### src/rtl/fmdll_lock_ctrl.sv
// Lock-acquisition sequencer for the FMC multiplier: loads an M/N ratio, lets the loop settle,
// then compares DIV_N against DIV_M edge counts over fixed windows to report lock or failure.
module fmdll_lock_ctrl #(
  parameter int unsigned LOAD_CYC   = 4,
  parameter int unsigned SETTLE_CYC = 256,
  parameter int unsigned WIN_LEN    = 16,
  parameter int unsigned TOL        = 1,
  parameter int unsigned LOCK_WIN   = 3,
  parameter int unsigned MAX_FAIL   = 8,
  parameter int unsigned WDOG_CYC   = 1024
) (
  input  logic       clk_ext,
  input  logic       rst,
  input  logic       cfg_valid,
  output logic       cfg_ready,
  input  logic [1:0] cfg_m,
  input  logic [3:0] cfg_n,
  input  logic       div_m,
  input  logic       div_n,
  output logic       fmc_rst_n,
  output logic [1:0] m,
  output logic [3:0] n,
  output logic [1:0] m_counter,
  output logic [3:0] n_counter,
  output logic       locked,
  output logic [1:0] lock_err
);

  localparam int unsigned SeqMax = (SETTLE_CYC > LOAD_CYC) ? SETTLE_CYC : LOAD_CYC;
  localparam int SeqW  = $clog2(SeqMax + 1);
  localparam int WdogW = $clog2(WDOG_CYC + 1);
  localparam int PassW = $clog2(LOCK_WIN + 1);
  localparam int FailW = $clog2(MAX_FAIL + 1);

  localparam logic [1:0] ErrNone = 2'b00;
  localparam logic [1:0] ErrCfg  = 2'b01;
  localparam logic [1:0] ErrLock = 2'b10;
  localparam logic [1:0] ErrWdog = 2'b11;

  typedef enum logic [2:0] {
    StIdle,
    StLoad,
    StSettle,
    StMeasure,
    StLocked,
    StError
  } state_e;

  state_e             state_q;
  logic [SeqW-1:0]    seq_q;
  logic [WdogW-1:0]   wdog_q;
  logic [7:0]         win_m_q;
  logic [7:0]         n_cnt_q;
  logic [PassW-1:0]   pass_q;
  logic [FailW-1:0]   fail_q;

  logic dm_q, dn_s1_q, dn_s2_q, dn_s3_q, n_edge_q;
  logic m_edge;

  logic              accept;
  logic [7:0]        n_next;
  logic              win_end;
  logic signed [8:0] diff;
  logic [8:0]        diff_abs;
  logic              win_pass;
  logic              wdog_expire;

  // div_n crosses from clk_out: 2-FF synchronizer followed by a registered edge pulse.
  always_ff @(posedge clk_ext or posedge rst) begin
    if (rst) begin
      dm_q     <= 1'b0;
      dn_s1_q  <= 1'b0;
      dn_s2_q  <= 1'b0;
      dn_s3_q  <= 1'b0;
      n_edge_q <= 1'b0;
    end else begin
      dm_q     <= div_m;
      dn_s1_q  <= div_n;
      dn_s2_q  <= dn_s1_q;
      dn_s3_q  <= dn_s2_q;
      n_edge_q <= dn_s2_q & ~dn_s3_q;
    end
  end

  assign m_edge    = div_m & ~dm_q;
  assign cfg_ready = (state_q == StIdle) || (state_q == StLocked) || (state_q == StError);
  assign accept    = cfg_valid & cfg_ready;
  assign m_counter = 2'd0;
  assign n_counter = 4'd0;

  always_comb begin
    n_next = n_cnt_q;
    if (n_edge_q && (n_cnt_q != 8'hff)) begin
      n_next = n_cnt_q + 8'd1;
    end
    // The closing cycle's div_n edge belongs to the window being judged.
    win_end     = m_edge && (win_m_q == 8'(WIN_LEN - 1));
    diff        = $signed({1'b0, n_next}) - $signed(9'(WIN_LEN));
    diff_abs    = diff[8] ? 9'(-diff) : 9'(diff);
    win_pass    = (diff_abs <= 9'(TOL));
    wdog_expire = !m_edge && (wdog_q == WdogW'(WDOG_CYC - 1));
  end

  always_ff @(posedge clk_ext or posedge rst) begin
    if (rst) begin
      state_q   <= StIdle;
      fmc_rst_n <= 1'b0;
      m         <= 2'd0;
      n         <= 4'd0;
      locked    <= 1'b0;
      lock_err  <= ErrNone;
      seq_q     <= '0;
      wdog_q    <= '0;
      win_m_q   <= '0;
      n_cnt_q   <= '0;
      pass_q    <= '0;
      fail_q    <= '0;
    end else if (accept) begin
      locked    <= 1'b0;
      fmc_rst_n <= 1'b0;
      seq_q     <= '0;
      wdog_q    <= '0;
      win_m_q   <= '0;
      n_cnt_q   <= '0;
      pass_q    <= '0;
      fail_q    <= '0;
      if ((cfg_m == 2'd0) || (cfg_n == 4'd0)) begin
        state_q  <= StError;
        lock_err <= ErrCfg;
      end else begin
        m        <= cfg_m;
        n        <= cfg_n;
        lock_err <= ErrNone;
        state_q  <= StLoad;
      end
    end else begin
      unique case (state_q)
        StIdle, StError: ;
        StLoad: begin
          if (seq_q == SeqW'(LOAD_CYC - 1)) begin
            seq_q     <= '0;
            fmc_rst_n <= 1'b1;
            state_q   <= StSettle;
          end else begin
            seq_q <= seq_q + SeqW'(1);
          end
        end
        StSettle: begin
          if (seq_q == SeqW'(SETTLE_CYC - 1)) begin
            seq_q   <= '0;
            wdog_q  <= '0;
            win_m_q <= '0;
            n_cnt_q <= '0;
            state_q <= StMeasure;
          end else begin
            seq_q <= seq_q + SeqW'(1);
          end
        end
        StMeasure, StLocked: begin
          if (wdog_expire) begin
            state_q   <= StError;
            lock_err  <= ErrWdog;
            locked    <= 1'b0;
            fmc_rst_n <= 1'b0;
            wdog_q    <= '0;
            win_m_q   <= '0;
            n_cnt_q   <= '0;
          end else begin
            wdog_q <= m_edge ? '0 : wdog_q + WdogW'(1);
            if (win_end) begin
              win_m_q <= '0;
              n_cnt_q <= '0;
              if (state_q == StMeasure) begin
                if (win_pass) begin
                  if (pass_q == PassW'(LOCK_WIN - 1)) begin
                    pass_q  <= '0;
                    locked  <= 1'b1;
                    state_q <= StLocked;
                  end else begin
                    pass_q <= pass_q + PassW'(1);
                  end
                end else begin
                  pass_q <= '0;
                  if (fail_q == FailW'(MAX_FAIL - 1)) begin
                    fail_q    <= fail_q + FailW'(1);
                    state_q   <= StError;
                    lock_err  <= ErrLock;
                    fmc_rst_n <= 1'b0;
                  end else begin
                    fail_q <= fail_q + FailW'(1);
                  end
                end
              end else if (!win_pass) begin
                // A single bad window while locked restarts acquisition, counting as one fail.
                locked  <= 1'b0;
                pass_q  <= '0;
                fail_q  <= FailW'(1);
                state_q <= StMeasure;
              end
            end else begin
              win_m_q <= win_m_q + {7'd0, m_edge};
              n_cnt_q <= n_next;
            end
          end
        end
        default: state_q <= StIdle;
      endcase
    end
  end

endmodule
### config.mk
export PLATFORM = asap7
export DESIGN_NAME = fmdll_lock_ctrl
export DESIGN_NICKNAME = d
export VERILOG_FILES = /design/src/rtl/fmdll_lock_ctrl.sv
export SDC_FILE = /design/constraint.sdc
export NUM_CORES = 1
export LEC_CHECK = 0
export BUFFER_PORTS_ARGS = -buffer_cell BUFx4_ASAP7_75t_R
export CAP_MARGIN = 20
export CORE_ASPECT_RATIO = 0.6
export CORE_MARGIN = 1.5
export CORE_UTILIZATION = 44
export CORNER = BC
export DETAILED_ROUTE_END_ITERATION = 6
export PLACE_DENSITY = 0.69
export SKIP_LAST_GASP = 1
export SLEW_MARGIN = 40
export SYNTH_ARGS = -nofsm -noshare
export SYNTH_HDL_FRONTEND = slang
export SYNTH_SLANG_ARGS = --single-unit
### constraint.sdc
# times in ps, capacitances in fF
create_clock -name clk_ext -period 770 [get_ports clk_ext]
set_input_delay 0 -clock clk_ext [delete_from_list [all_inputs] [get_ports clk_ext]]
set_output_delay 0 -clock clk_ext [all_outputs]
set_load 0.5 [all_outputs]
# == After elaboration in Yosys (flattened, before gate mapping) ==
# Cells that the tools add are included.
# totals
reg_bits,60
# classes
add_sub_neg,8
n_lt_le_gt_ge,1
eq_ne,29
n_mux,71
bitwise,6
n_reduce_logical,28
# ops
operator,count
$mux 8,8
$mux 11,4
$mux 9,4
$mux 3,11
$pmux 8 s2,2
$mux 2,15
$mux 4,7
$pmux 11 s2,1
$ne 4x4->1 const B,5
$pmux 9 s2,1
$reduce_bool 3->1,6
$mux 1,16
$pmux 3 s4,1
$add 11x1->11 const B,1
$eq 11x10->1 const B,1
$ne 5x5->1 const B,2
$reduce_and 5->1,2
$add 9x1->9 const B,1
$eq 9x2->1 const B,1
$eq 9x8->1 const B,1
$le 9x1->1 const B,1
$neg 9->9,1
$sub 8x5->9 const B,1
$add 8x1->8,1
31 further kinds,49

# == Depth between registers and ports, before layout ==
# Gate-level depths: netlist of the first run.
# depth
depth_word,13
ltp_mapped,9

# == Least setup slack after synthesis of the first run ==
# No wires, ideal clock.
# synth_path
path_kind,reg2reg
startpoint,reg n_cnt_q[5]
endpoint,reg state_q[2]
setup_time_ps,14.7
arrival_time_ps,246.3
setup_slack_ps,509.0
path_stages_with_launch,8
period_less_slack_ps,261.0
cell_sequence,DFFASRHQNx1 > OR4x2 > AND5x1 > OR5x1 > AOI21x1 > AOI211x1 > NAND2x2 > AO21x2
# synth_between
elab_chain_cells,13
elab_cells_between_ends,18
cone_classes,add/sub: 3; order compare: 1; eq/ne: 4; mux: 8; reduce/logical: 2
# synth_rtl
item,line,source
from (decl),53,logic [7:0] n_cnt_q;
from (signal assigned),202,n_cnt_q <= n_next;
branches (longest 2 deep; another with $add 8x1->8),-,
$mux 8 *,93,if (n_edge_q && (n_cnt_q != 8'hff)) begin
$sub 8x5->9 *,98,"diff = $signed({1'b0, n_next}) - $signed(9'(WIN_LEN));"
$neg 9->9,99,diff_abs = diff[8] ? 9'(-diff) : 9'(diff);
$mux 9 *,99,
$le 9x1->1 *,100,win_pass = (diff_abs <= 9'(TOL));
$mux 3,174,if (win_pass) begin
$mux 3,173,if (state_q == StMeasure) begin
$mux 3,170,if (win_end) begin
$mux 3,160,if (wdog_expire) begin
$pmux 3 s4,137,unique case (state_q)
$mux 3,118,end else if (accept) begin
to (signal assigned),143,state_q <= StSettle;
to (signal assigned),161,state_q <= StError;
to (signal assigned),178,state_q <= StLocked;
to (decl),49,state_e state_q;
# Every way passes the cells marked *. The select of a mux whose other input is x is not followed.
# A chain may end at the register's enable or synchronous reset.

# == Worst setup path after layout of the first run ==
# layout_path
startpoint,reg state_q[0]
endpoint,reg wdog_q[6]
# layout_between
elab_chain_cells,6
elab_cells_between_ends,14
cone_classes,eq/ne: 5; mux: 2; bitwise: 1; reduce/logical: 6
# layout_rtl
item,line,source
from (signal assigned),106,state_q <= StIdle;
from (signal assigned),128,state_q <= StError;
from (signal assigned),134,state_q <= StLoad;
$eq 3x3->1 / $logic_not 3->1 (equally long branches),"86, 137",
$logic_or 1x1->1 (2 in series),86,assign cfg_ready = (state_q == StIdle) || (state_q == StLocked) || (state_q == StError);
$and 1x1->1,87,assign accept = cfg_valid & cfg_ready;
$ne 3x3->1 (no line) / $reduce_bool 3->1 (equally long branches),-,
$reduce_and 2->1 (no line),-,
to (signal assigned),169,wdog_q <= m_edge ? '0 : wdog_q + WdogW'(1);
to (decl),51,logic [WdogW-1:0] wdog_q;
# Parallel ways exist; a longest one is shown, timed or not.

==> results of run 1 <==
-- critical path: cells and delay by family (launching register included) --
| family | cells | cell delay, ps |
|---|---|---|
| xor+xnor | 1 | 27 |
| compound gates | 1 | 25 |
| simple gates | 4 | 152 |
| buf+inv | 1 | 26 |
| flops | 1 | 63 |
-- cell families after synthesis --
group / after synthesis / share of synthesized area [%]
XOR/XNOR: 12 / 3.82
buffers and inverters: 54 / 5.90
AND/OR/NAND/NOR: 145 / 27.0
flip-flops: 60 / 45.1
AO/OA/AOI/OAI: 80 / 17.5
adder cells (fa/ha/maj): 2 / 0.521
other: 2 / 0.174
-- metrics by stage --
stage	util (%)	hold slack [ps]
finish	53.8	1.82
global route	53.8	1.34
CTS	53.8	0.813
detailed placement	50.1	6.37
global placement	50.1	6.34
floorplan	-	-9.97
-- layer usage --
metal | GRT usage (%) | vias up
M7 | 0 | -
M6 | 0 | 0
M5 | 1.53 | 0
M4 | 2.74 | 31
M3 | 10.2 | 195
M2 | 15.3 | 2028
M1 | - | 1380
-- cells in the mapped netlist, drive strengths merged (3+ instances only) --
cell type	n	area [um2]
DFFASRHQN	60	22.7
INV	37	1.62
AND3	29	2.54
OR3	23	2.03
AO21	22	1.95
NAND2	22	1.98
OA21	20	2.04
AND2	18	1.57
NOR2	18	1.57
BUF	17	1.36
OAI21	16	1.87
OR4	10	1.05
XOR2	10	1.60
AOI21	8	0.933
AND5	7	0.816
OR2	6	0.525
OR5	5	0.583
AND4	4	0.437
AO32	3	0.350
OA211	3	0.350
OAI22	3	0.437
-- layout make-up --
class                           count  share of cell area [%]
Tap cell                           60                    2.91
Multi-Input combinational cell    239                    41.0
Tie cell                           66                    4.81
Clock inverter                      1                   0.146
Clock buffer                       15                    3.57
Sequential cell                    60                    37.9
Timing Repair Buffer               49                    6.99
Inverter                           37                    2.70
-- timing repair --
item,CTS,global route
setup buffers,0,0
hold endpoints to repair,12,0
hold buffers,27,0
-- power groups by stage --
stage          Combinational, mW  Clock [mW]  Sequential [mW]
6_report                   0.250       0.116            0.155
5_1_grt                    0.261       0.122            0.158
4_1_cts                    0.249       0.118            0.155
3_5_place_dp               0.239           0            0.157
3_3_place_gp               0.236           0            0.157
2_1_floorplan              0.218           0            0.146
-- state kept, by name (all words and copies together) (netlist names) --
register / flops
dm_q: 1
dn_s1_q: 1
dn_s2_q: 1
dn_s3_q: 1
fail_q: 4
fmc_rst_n: 1
lock_err: 2
locked: 1
m: 2
n: 4
n_cnt_q: 8
n_edge_q: 1
pass_q: 2
seq_q: 9
state_q: 3
wdog_q: 11
win_m_q: 8
-- final timing paths --
kind / startpoint / end / slack [ps] / depth (start not counted)
max reg2reg: state_q[0] / wdog_q[6] / 458 / 7
min: cfg_m[1] / m[0] / 2 / 5
max in group asynchronous: rst / fail_q[2] / 721 / 4
max: state_q[0] / wdog_q[6] / 458 / 7
min reg2reg: dn_s1_q / dn_s2_q / 31 / 1
min in group asynchronous: rst / seq_q[0] / 5 / 4
==> flow_metrics.env, run 1 <==
export IMPL_num_antenna_cells=0
export IMPL_drt_initial_drc_count=73
export IMPL_grt_pass1_wl_mm=1.49
export IMPL_num_vias=3634
export IMPL_power_uw=521
export IMPL_yosysWarnings=1
export IMPL_cts_root_buf="BUFx4"
export IMPL_place_area_um2=55.8
export IMPL_core_area_um2=112
export IMPL_die_y_um=11.3
export IMPL_rsz0062_at_grt="false"
export IMPL_synth_distinct_cells=39
export IMPL_drc_errors=0
export IMPL_chipWidth_um=16.8
export IMPL_routed_wl_m4_um=98
export IMPL_route_detailed_wl_per_inst_um=1.74
export IMPL_multi_input_comb_area_um2=24.6
export IMPL_max_stage_delay_ps=63
export IMPL_ys_seq_elements=60
export IMPL_hpwl_um=657
export IMPL_drtAntennaViolNets=0
export IMPL_area_sequential_um2=22.7
export IMPL_worstPathArrival_ps=344
export IMPL_final_cell_mix="60 x DFFASRHQNx1, 60 x TIEHIx1, 37 x INVx1, 30 x BUFx4, 29 x AND3x1"
export IMPL_cp_slowest_cell="DFFASRHQNx1"
export IMPL_cp_max_fo=25
export IMPL_async_reset_ff_share_pct=100
export IMPL_grt_max_degree=61
export IMPL_p_per_area_mw_per_mm2=8680
export IMPL_cts_tree="built"
export IMPL_wirelength_um=917
export IMPL_combPwrFrac_pct=47.9
export IMPL_synthesis_instances=355
export IMPL_power_leakage_nw=29.8
export IMPL_clock_latency_ps=47
export IMPL_p_seq_share_pct=29.8
export IMPL_avgSynthCellArea_um2=0.142
export IMPL_cts_clk_slew_worst_paths_ps=15
export IMPL_slew_headroom_pct=51.1
export IMPL_peakVddDrop_uv=2050
export IMPL_synthToLayoutAreaGrowth_pct=19.1
export IMPL_wl_m2_um=402
export IMPL_critPathLaunchType="flop"
export IMPL_pin_count=28
export IMPL_fin_crit_sh_pct=40.5
export IMPL_max_freq_mhz=3210
export IMPL_initial_core_util_pct=45.2
export IMPL_skew_ps=3.72
export IMPL_fp_row_count=30
export IMPL_switching_share_pct=40.0
export IMPL_intPower_uw=313
export IMPL_status="complete, no violations"
export IMPL_dieArea_um2=190
export IMPL_stdcell_count=527
export IMPL_dr_pass1_iters=3
export IMPL_crit_chain="INVx1 > AND3x1 > AO21x2 > NOR2x1 > OR5x1 > XOR2x2 > AND2x2"
export IMPL_cts_sinks=60
export IMPL_grt_pass1_vias=3114
export IMPL_critPathRequiredTime_ps=802
export IMPL_maxCapViolCount=0
export IMPL_end_kind="flop"
export IMPL_htreeDepth=3
export IMPL_nFillCells=575
export IMPL_numPortBuffers=21
export IMPL_clock_power_share_pct=22.3
export IMPL_switchingPower_uw=209
export IMPL_highest_layer="M5"
export IMPL_period_needed_ps=312
export IMPL_synth_seq_area_share_pct=45.1
export IMPL_min_path_type="in -> reg"
export IMPL_hold_viol=0
export IMPL_tns_ps=0
export IMPL_nets=473
export IMPL_report_final_slew_viol_count=0
export IMPL_worstMarginPinSlew_ps=156
export IMPL_post_place_ws_ps=465
export IMPL_final_area_um2=60.0
export IMPL_grt_ovfl_total=0
export IMPL_vias_per_cell=6.90
export IMPL_criticalPathCategory="reg -> reg"
export IMPL_synth_cell_area_um2=50.4
export IMPL_cts_buffers=9
export IMPL_finalWorstSetupSlack_ps=458
export IMPL_setup_viol=0
export IMPL_synth_ff_type="DFFASRHQNx1"
export IMPL_gp_congestion=0.550
export IMPL_wl_m3_um=394
export IMPL_dp_cells=484
export IMPL_drive_gt1_share_pct=29.1
export IMPL_grtUsageTotal_pct=6.05
export IMPL_clock_path_buffers=2
export IMPL_cts_resized_gates=0
(Power assumes the default switching activity.)
==> run 2, diff against run 1 <==
==> constraint.sdc (replaced) <==
# times in ps, capacitances in fF
create_clock -name clk_ext -period 290 [get_ports clk_ext]
set_input_delay 0 -clock clk_ext [delete_from_list [all_inputs] [get_ports clk_ext]]
set_output_delay 0 -clock clk_ext [all_outputs]
set_load 0.5 [all_outputs]
==> flow_metrics.env, run 2 (synthesis gave the netlist of run 1 again) <==
export IMPL_clock_power_share_pct=17.0
export IMPL_grt_max_degree=61
export IMPL_setup_viol=0
export IMPL_dr_pass1_iters=4
export IMPL_slew_headroom_pct=47.9
export IMPL_fin_util_pct=54.4
export IMPL_fp_row_count=30
export IMPL_p_seq_share_pct=28.9
export IMPL_grt_ovfl_total=0
export IMPL_tns_ps=0
export IMPL_cts_root_buf="BUFx4"
export IMPL_rr_startpoint="n_cnt_q[0]"
export IMPL_max_flop_register="wdog_q"
export IMPL_intPower_uw=801
export IMPL_critPathLaunchType="flop"
export IMPL_max_freq_mhz=3690
export IMPL_p_per_area_mw_per_mm2=22400
export IMPL_max_stage_delay_ps=62
export IMPL_initial_core_util_pct=45.2
export IMPL_num_vias=3688
export IMPL_fin_crit_sh_pct=93.5
export IMPL_cp_slowest_cell="DFFASRHQNx1"
export IMPL_chipWidth_um=16.8
export IMPL_cp_top_family="simple AND/OR/NAND/NOR gates"
export IMPL_peakVddDrop_uv=5770
export IMPL_routed_wl_m4_um=107
export IMPL_violations="hold timing"
export IMPL_finalWorstSetupSlack_ps=18.8
export IMPL_top_regs="wdog_q (11), seq_q (9)"
export IMPL_final_cell_mix="60 x DFFASRHQNx1, 60 x TIEHIx1, 37 x INVx1, 31 x BUFx2, 30 x BUFx4"
export IMPL_worstPathArrival_ps=303
export IMPL_critPathBufInv=0
export IMPL_post_place_ws_ps=25.8
export IMPL_stdcell_count=541
export IMPL_hold_viol=3
export IMPL_die_y_um=11.3
export IMPL_status="finished, violations left"
export IMPL_cts_buffers=9
export IMPL_dieArea_um2=190
export IMPL_final_area_um2=60.7
export IMPL_worstMarginPinSlew_ps=167
export IMPL_maxCapViolCount=0
export IMPL_cts_sinks=60
export IMPL_wl_m2_um=389
export IMPL_end_kind="flop"
export IMPL_skew_ps=3.17
export IMPL_nets=488
export IMPL_power_mw=1.36
export IMPL_crit_chain="OR5x1 > AND2x2 > OA21x2 > AOI21x1 > AOI211x1 > NAND2x2 > AO21x2"
export IMPL_numPortBuffers=21
export IMPL_drt_initial_drc_count=118
export IMPL_core_area_um2=112
export IMPL_clock_path_buffers=2
export IMPL_switching_share_pct=41.1
export IMPL_largest_reg_flops=11
export IMPL_gp_congestion=0.578
export IMPL_startpoint="n_cnt_q[0]"
export IMPL_wl_m3_um=423
export IMPL_grt_pass1_vias=3296
export IMPL_switchingPower_uw=560
export IMPL_grtUsageTotal_pct=6.29
export IMPL_criticalPathCategory="reg -> reg"
export IMPL_min_path_type="in -> async"
export IMPL_place_area_um2=57.1
export IMPL_dp_cells=498
export IMPL_route_detailed_wl_per_inst_um=1.74
export IMPL_rsz0062_at_grt="false"
export IMPL_synthToLayoutAreaGrowth_pct=20.4
export IMPL_cp_max_fo=8
export IMPL_num_antenna_cells=0
export IMPL_htreeDepth=3
export IMPL_timing_hold_ws_ps=-2.59
export IMPL_combPwrFrac_pct=54.1
export IMPL_report_final_slew_viol_count=0
export IMPL_power_leakage_nw=30.3
export IMPL_period_needed_ps=271
export IMPL_hpwl_um=677
export IMPL_drive_gt1_share_pct=31.2
export IMPL_drc_errors=0
export IMPL_vias_per_cell=6.82
export IMPL_drtAntennaViolNets=0
export IMPL_wirelength_um=940
export IMPL_clock_latency_ps=46
export IMPL_cts_resized_gates=0
export IMPL_cts_clk_slew_worst_paths_ps=15
export IMPL_pin_count=28
export IMPL_grt_pass1_wl_mm=1.54
export IMPL_cts_tree="built"
export IMPL_critPathRequiredTime_ps=322
## run 2: cell count changes in the layout (fill, tap and decap cells not counted)
cell    delta
BUFx3     +14
BUFx8      -1
BUFx2      +4
BUFx12     -3
## run 2: worst register-to-register path: cells and delay by family (launching register included)
kind | cells | stage delay (ps)
and+or+nand+nor | 3 | 100
DFF | 1 | 62
AOI/OAI and AO/OA | 4 | 96
## run 2: final timing paths
check | to | slack [ps] | depth (start not counted)
hold / removal | seq_q[0] | -3 | 4
max in group asynchronous | pass_q[1] | 243 | 4
setup reg to reg | state_q[2] | 19 | 7
hold reg to reg | dn_s2_q | 32 | 1
setup / recovery | state_q[2] | 19 | 7
min in group clk_ext | seq_q[0] | 5 | 4
## run 2: power groups by stage
| stage | clock network (mW) | registers, mW | logic [mW] |
|---|---|---|---|
| 2_1_floorplan | 0 | 0.388 | 0.580 |
| 3_3_place_gp | 0 | 0.398 | 0.702 |
| 3_5_place_dp | 0 | 0.398 | 0.708 |
| 4_1_cts | 0.234 | 0.393 | 0.734 |
| 5_1_grt | 0.245 | 0.398 | 0.770 |
| 6_report | 0.231 | 0.393 | 0.736 |
## run 2: timing repair
item                      CTS  global route
hold endpoints to repair   15             0
hold buffers               28             0
setup buffers               0             0
## run 2: layer usage
metal  GRT usage (%)  up-vias  part of all wire, %
M7                 0        -                    0
M6                 0        0                    0
M5              1.45        0                  1.9
M4              2.58       28                   11
M3              11.2      204                   45
M2              15.6     2047                   41
M1                 -     1409                    -
## run 2: cell type report
class | instances | area, um2
Fill cell | 572 | 50.9
Multi-Input combinational cell | 239 | 24.6
Sequential cell | 60 | 22.7
Timing Repair Buffer | 64 | 5.50
Tie cell | 66 | 2.89
Tap cell | 60 | 1.75
Inverter | 37 | 1.62
Clock buffer | 14 | 1.49
Clock inverter | 1 | 0.0875
==> run 3, diff against run 2 <==
--- a/config.mk
+++ b/config.mk
@@ -9,10 +9,10 @@
 export CAP_MARGIN = 20
 export CORE_ASPECT_RATIO = 0.6
 export CORE_MARGIN = 1.5
-export CORE_UTILIZATION = 44
+export CORE_UTILIZATION = 25
 export CORNER = BC
 export DETAILED_ROUTE_END_ITERATION = 6
-export PLACE_DENSITY = 0.69
+export PLACE_DENSITY = 0.48
 export SKIP_LAST_GASP = 1
 export SLEW_MARGIN = 40
 export SYNTH_ARGS = -nofsm -noshare
==> flow_metrics.env, run 3 (synthesis gave the netlist of run 1 again) <==
export IMPL_multi_input_comb_area_um2=24.6
export IMPL_synthToLayoutAreaGrowth_pct=23.5
export IMPL_stdcell_count=567
export IMPL_gp_congestion=0.557
export IMPL_dr_pass1_iters=3
export IMPL_grt_max_degree=24
export IMPL_hpwl_um=790
export IMPL_num_vias=3728
export IMPL_drtAntennaViolNets=0
export IMPL_max_flop_register="wdog_q"
export IMPL_drc_errors=0
export IMPL_tns_ps=0
export IMPL_cp_max_fo=8
export IMPL_pin_count=28
export IMPL_drt_initial_drc_count=115
export IMPL_fin_crit_sh_pct=94.2
export IMPL_rsz0062_at_grt="false"
export IMPL_power_mw=1.39
export IMPL_top_regs="wdog_q (11), seq_q (9)"
export IMPL_p_per_area_mw_per_mm2=22400
export IMPL_cts_resized_gates=0
export IMPL_grt_pass1_wl_mm=1.70
export IMPL_slew_headroom_pct=77.3
export IMPL_period_needed_ps=273
export IMPL_cts_buffers=9
export IMPL_timing_hold_ws_ps=1.94
export IMPL_die_y_um=14
export IMPL_power_leakage_nw=31.3
export IMPL_vias_per_cell=6.57
export IMPL_nFillCells=967
export IMPL_core_area_um2=198
export IMPL_criticalPathCategory="reg -> reg"
export IMPL_status="complete, no violations"
export IMPL_fp_row_count=40
export IMPL_fin_util_pct=31.5
export IMPL_min_path_type="in -> reg"
export IMPL_skew_ps=3.63
export IMPL_wirelength_mm=1.05
export IMPL_setup_viol=0
export IMPL_end_kind="flop"
export IMPL_hold_viol=0
export IMPL_num_antenna_cells=0
export IMPL_peakVddDrop_uv=5140
export IMPL_numPortBuffers=21
export IMPL_route_detailed_wl_per_inst_um=1.85
export IMPL_maxCapViolCount=0
export IMPL_drive_gt1_share_pct=32.2
export IMPL_cts_clk_slew_worst_paths_ps=17
export IMPL_largest_reg_flops=11
export IMPL_max_freq_mhz=3660
export IMPL_htreeDepth=3
export IMPL_dp_cells=521
export IMPL_critPathLaunchType="flop"
export IMPL_grt_ovfl_total=0
export IMPL_area_sequential_um2=22.7
export IMPL_worstMarginPinSlew_ps=72.7
export IMPL_nets=493
export IMPL_critPathRequiredTime_ps=324
export IMPL_dieArea_um2=299
export IMPL_clock_latency_ps=48
export IMPL_initial_core_util_pct=25.5
export IMPL_report_final_slew_viol_count=0
export IMPL_clock_path_buffers=2
export IMPL_grt_pass1_vias=3355
export IMPL_worstPathArrival_ps=307
export IMPL_grtUsageTotal_pct=4.37
export IMPL_cts_sinks=60
export IMPL_cts_tree="built"
export IMPL_cts_root_buf="BUFx4"
export IMPL_final_cell_mix="60 x DFFASRHQNx1, 60 x TIEHIx1, 36 x INVx1, 30 x BUFx4, 30 x BUFx2"
export IMPL_chipWidth_um=21.3
-- run 3: area by class of cell --
cell class / instances / share of cell area (%)
clock inverter: 5 / 0.656
inverter: 37 / 2.62
clock buffer: 11 / 2.13
timing repair buffer: 69 / 10.1
tie: 66 / 4.64
tap: 80 / 3.75
multi-input combinational: 239 / 39.5
sequential: 60 / 36.5
-- run 3: what timing repair did --
item	CTS	global route
setup buffers	0	0
hold buffers	30	0
hold endpoints to repair	27	0
-- run 3: critical path: stages (launching register included) --
cell	delay, ps
DFFASRHQNx1	63
OR5x1	52
AND2x2	25
OA21x2	18
AOI21x1	21
AOI211x1	37
NAND2x2	22
AO21x2	19
-- run 3: path summary, 6_finish.rpt --
| kind | cells after the start | slack (ps) | endpoint | from |
|---|---|---|---|---|
| worst max-delay path | 7 | 17 | state_q[2] | n_cnt_q[0] |
| worst min-delay path | 4 | 2 | seq_q[0] | cfg_valid |
| worst max register to register | 7 | 17 | state_q[2] | n_cnt_q[0] |
| worst min register to register | 1 | 32 | dn_s2_q | dn_s1_q |
| max in group asynchronous | 6 | 246 | wdog_q[6] | rst |
| min in group asynchronous | 6 | 9 | win_m_q[6] | rst |
-- run 3: routing by layer --
layer	part of all wire, %	wire [um]	track usage (%)
M5	3.0	31	1.14
M2	51	536	12.2
M7	0	0	0
M6	0	0	0
M4	7.4	78	1.56
M3	38	403	6.74
-- run 3: through the flow --
stage	setup WS, ps	instance area (um2)
2_1_floorplan	29.0	53.2
3_3_place_gp	26.0	57.8
3_5_place_dp	24.5	58.3
4_1_cts	20.0	62.3
5_1_grt	7.27	62.3
6_report	16.9	62.3
-- run 3: where the power goes --
part | total (mW) | switching (mW) | internal (mW)
registers | 0.388 | 0.0605 | 0.328
logic | 0.755 | 0.393 | 0.362
clock network | 0.250 | 0.128 | 0.122
total | 1.39 | 0.582 | 0.812
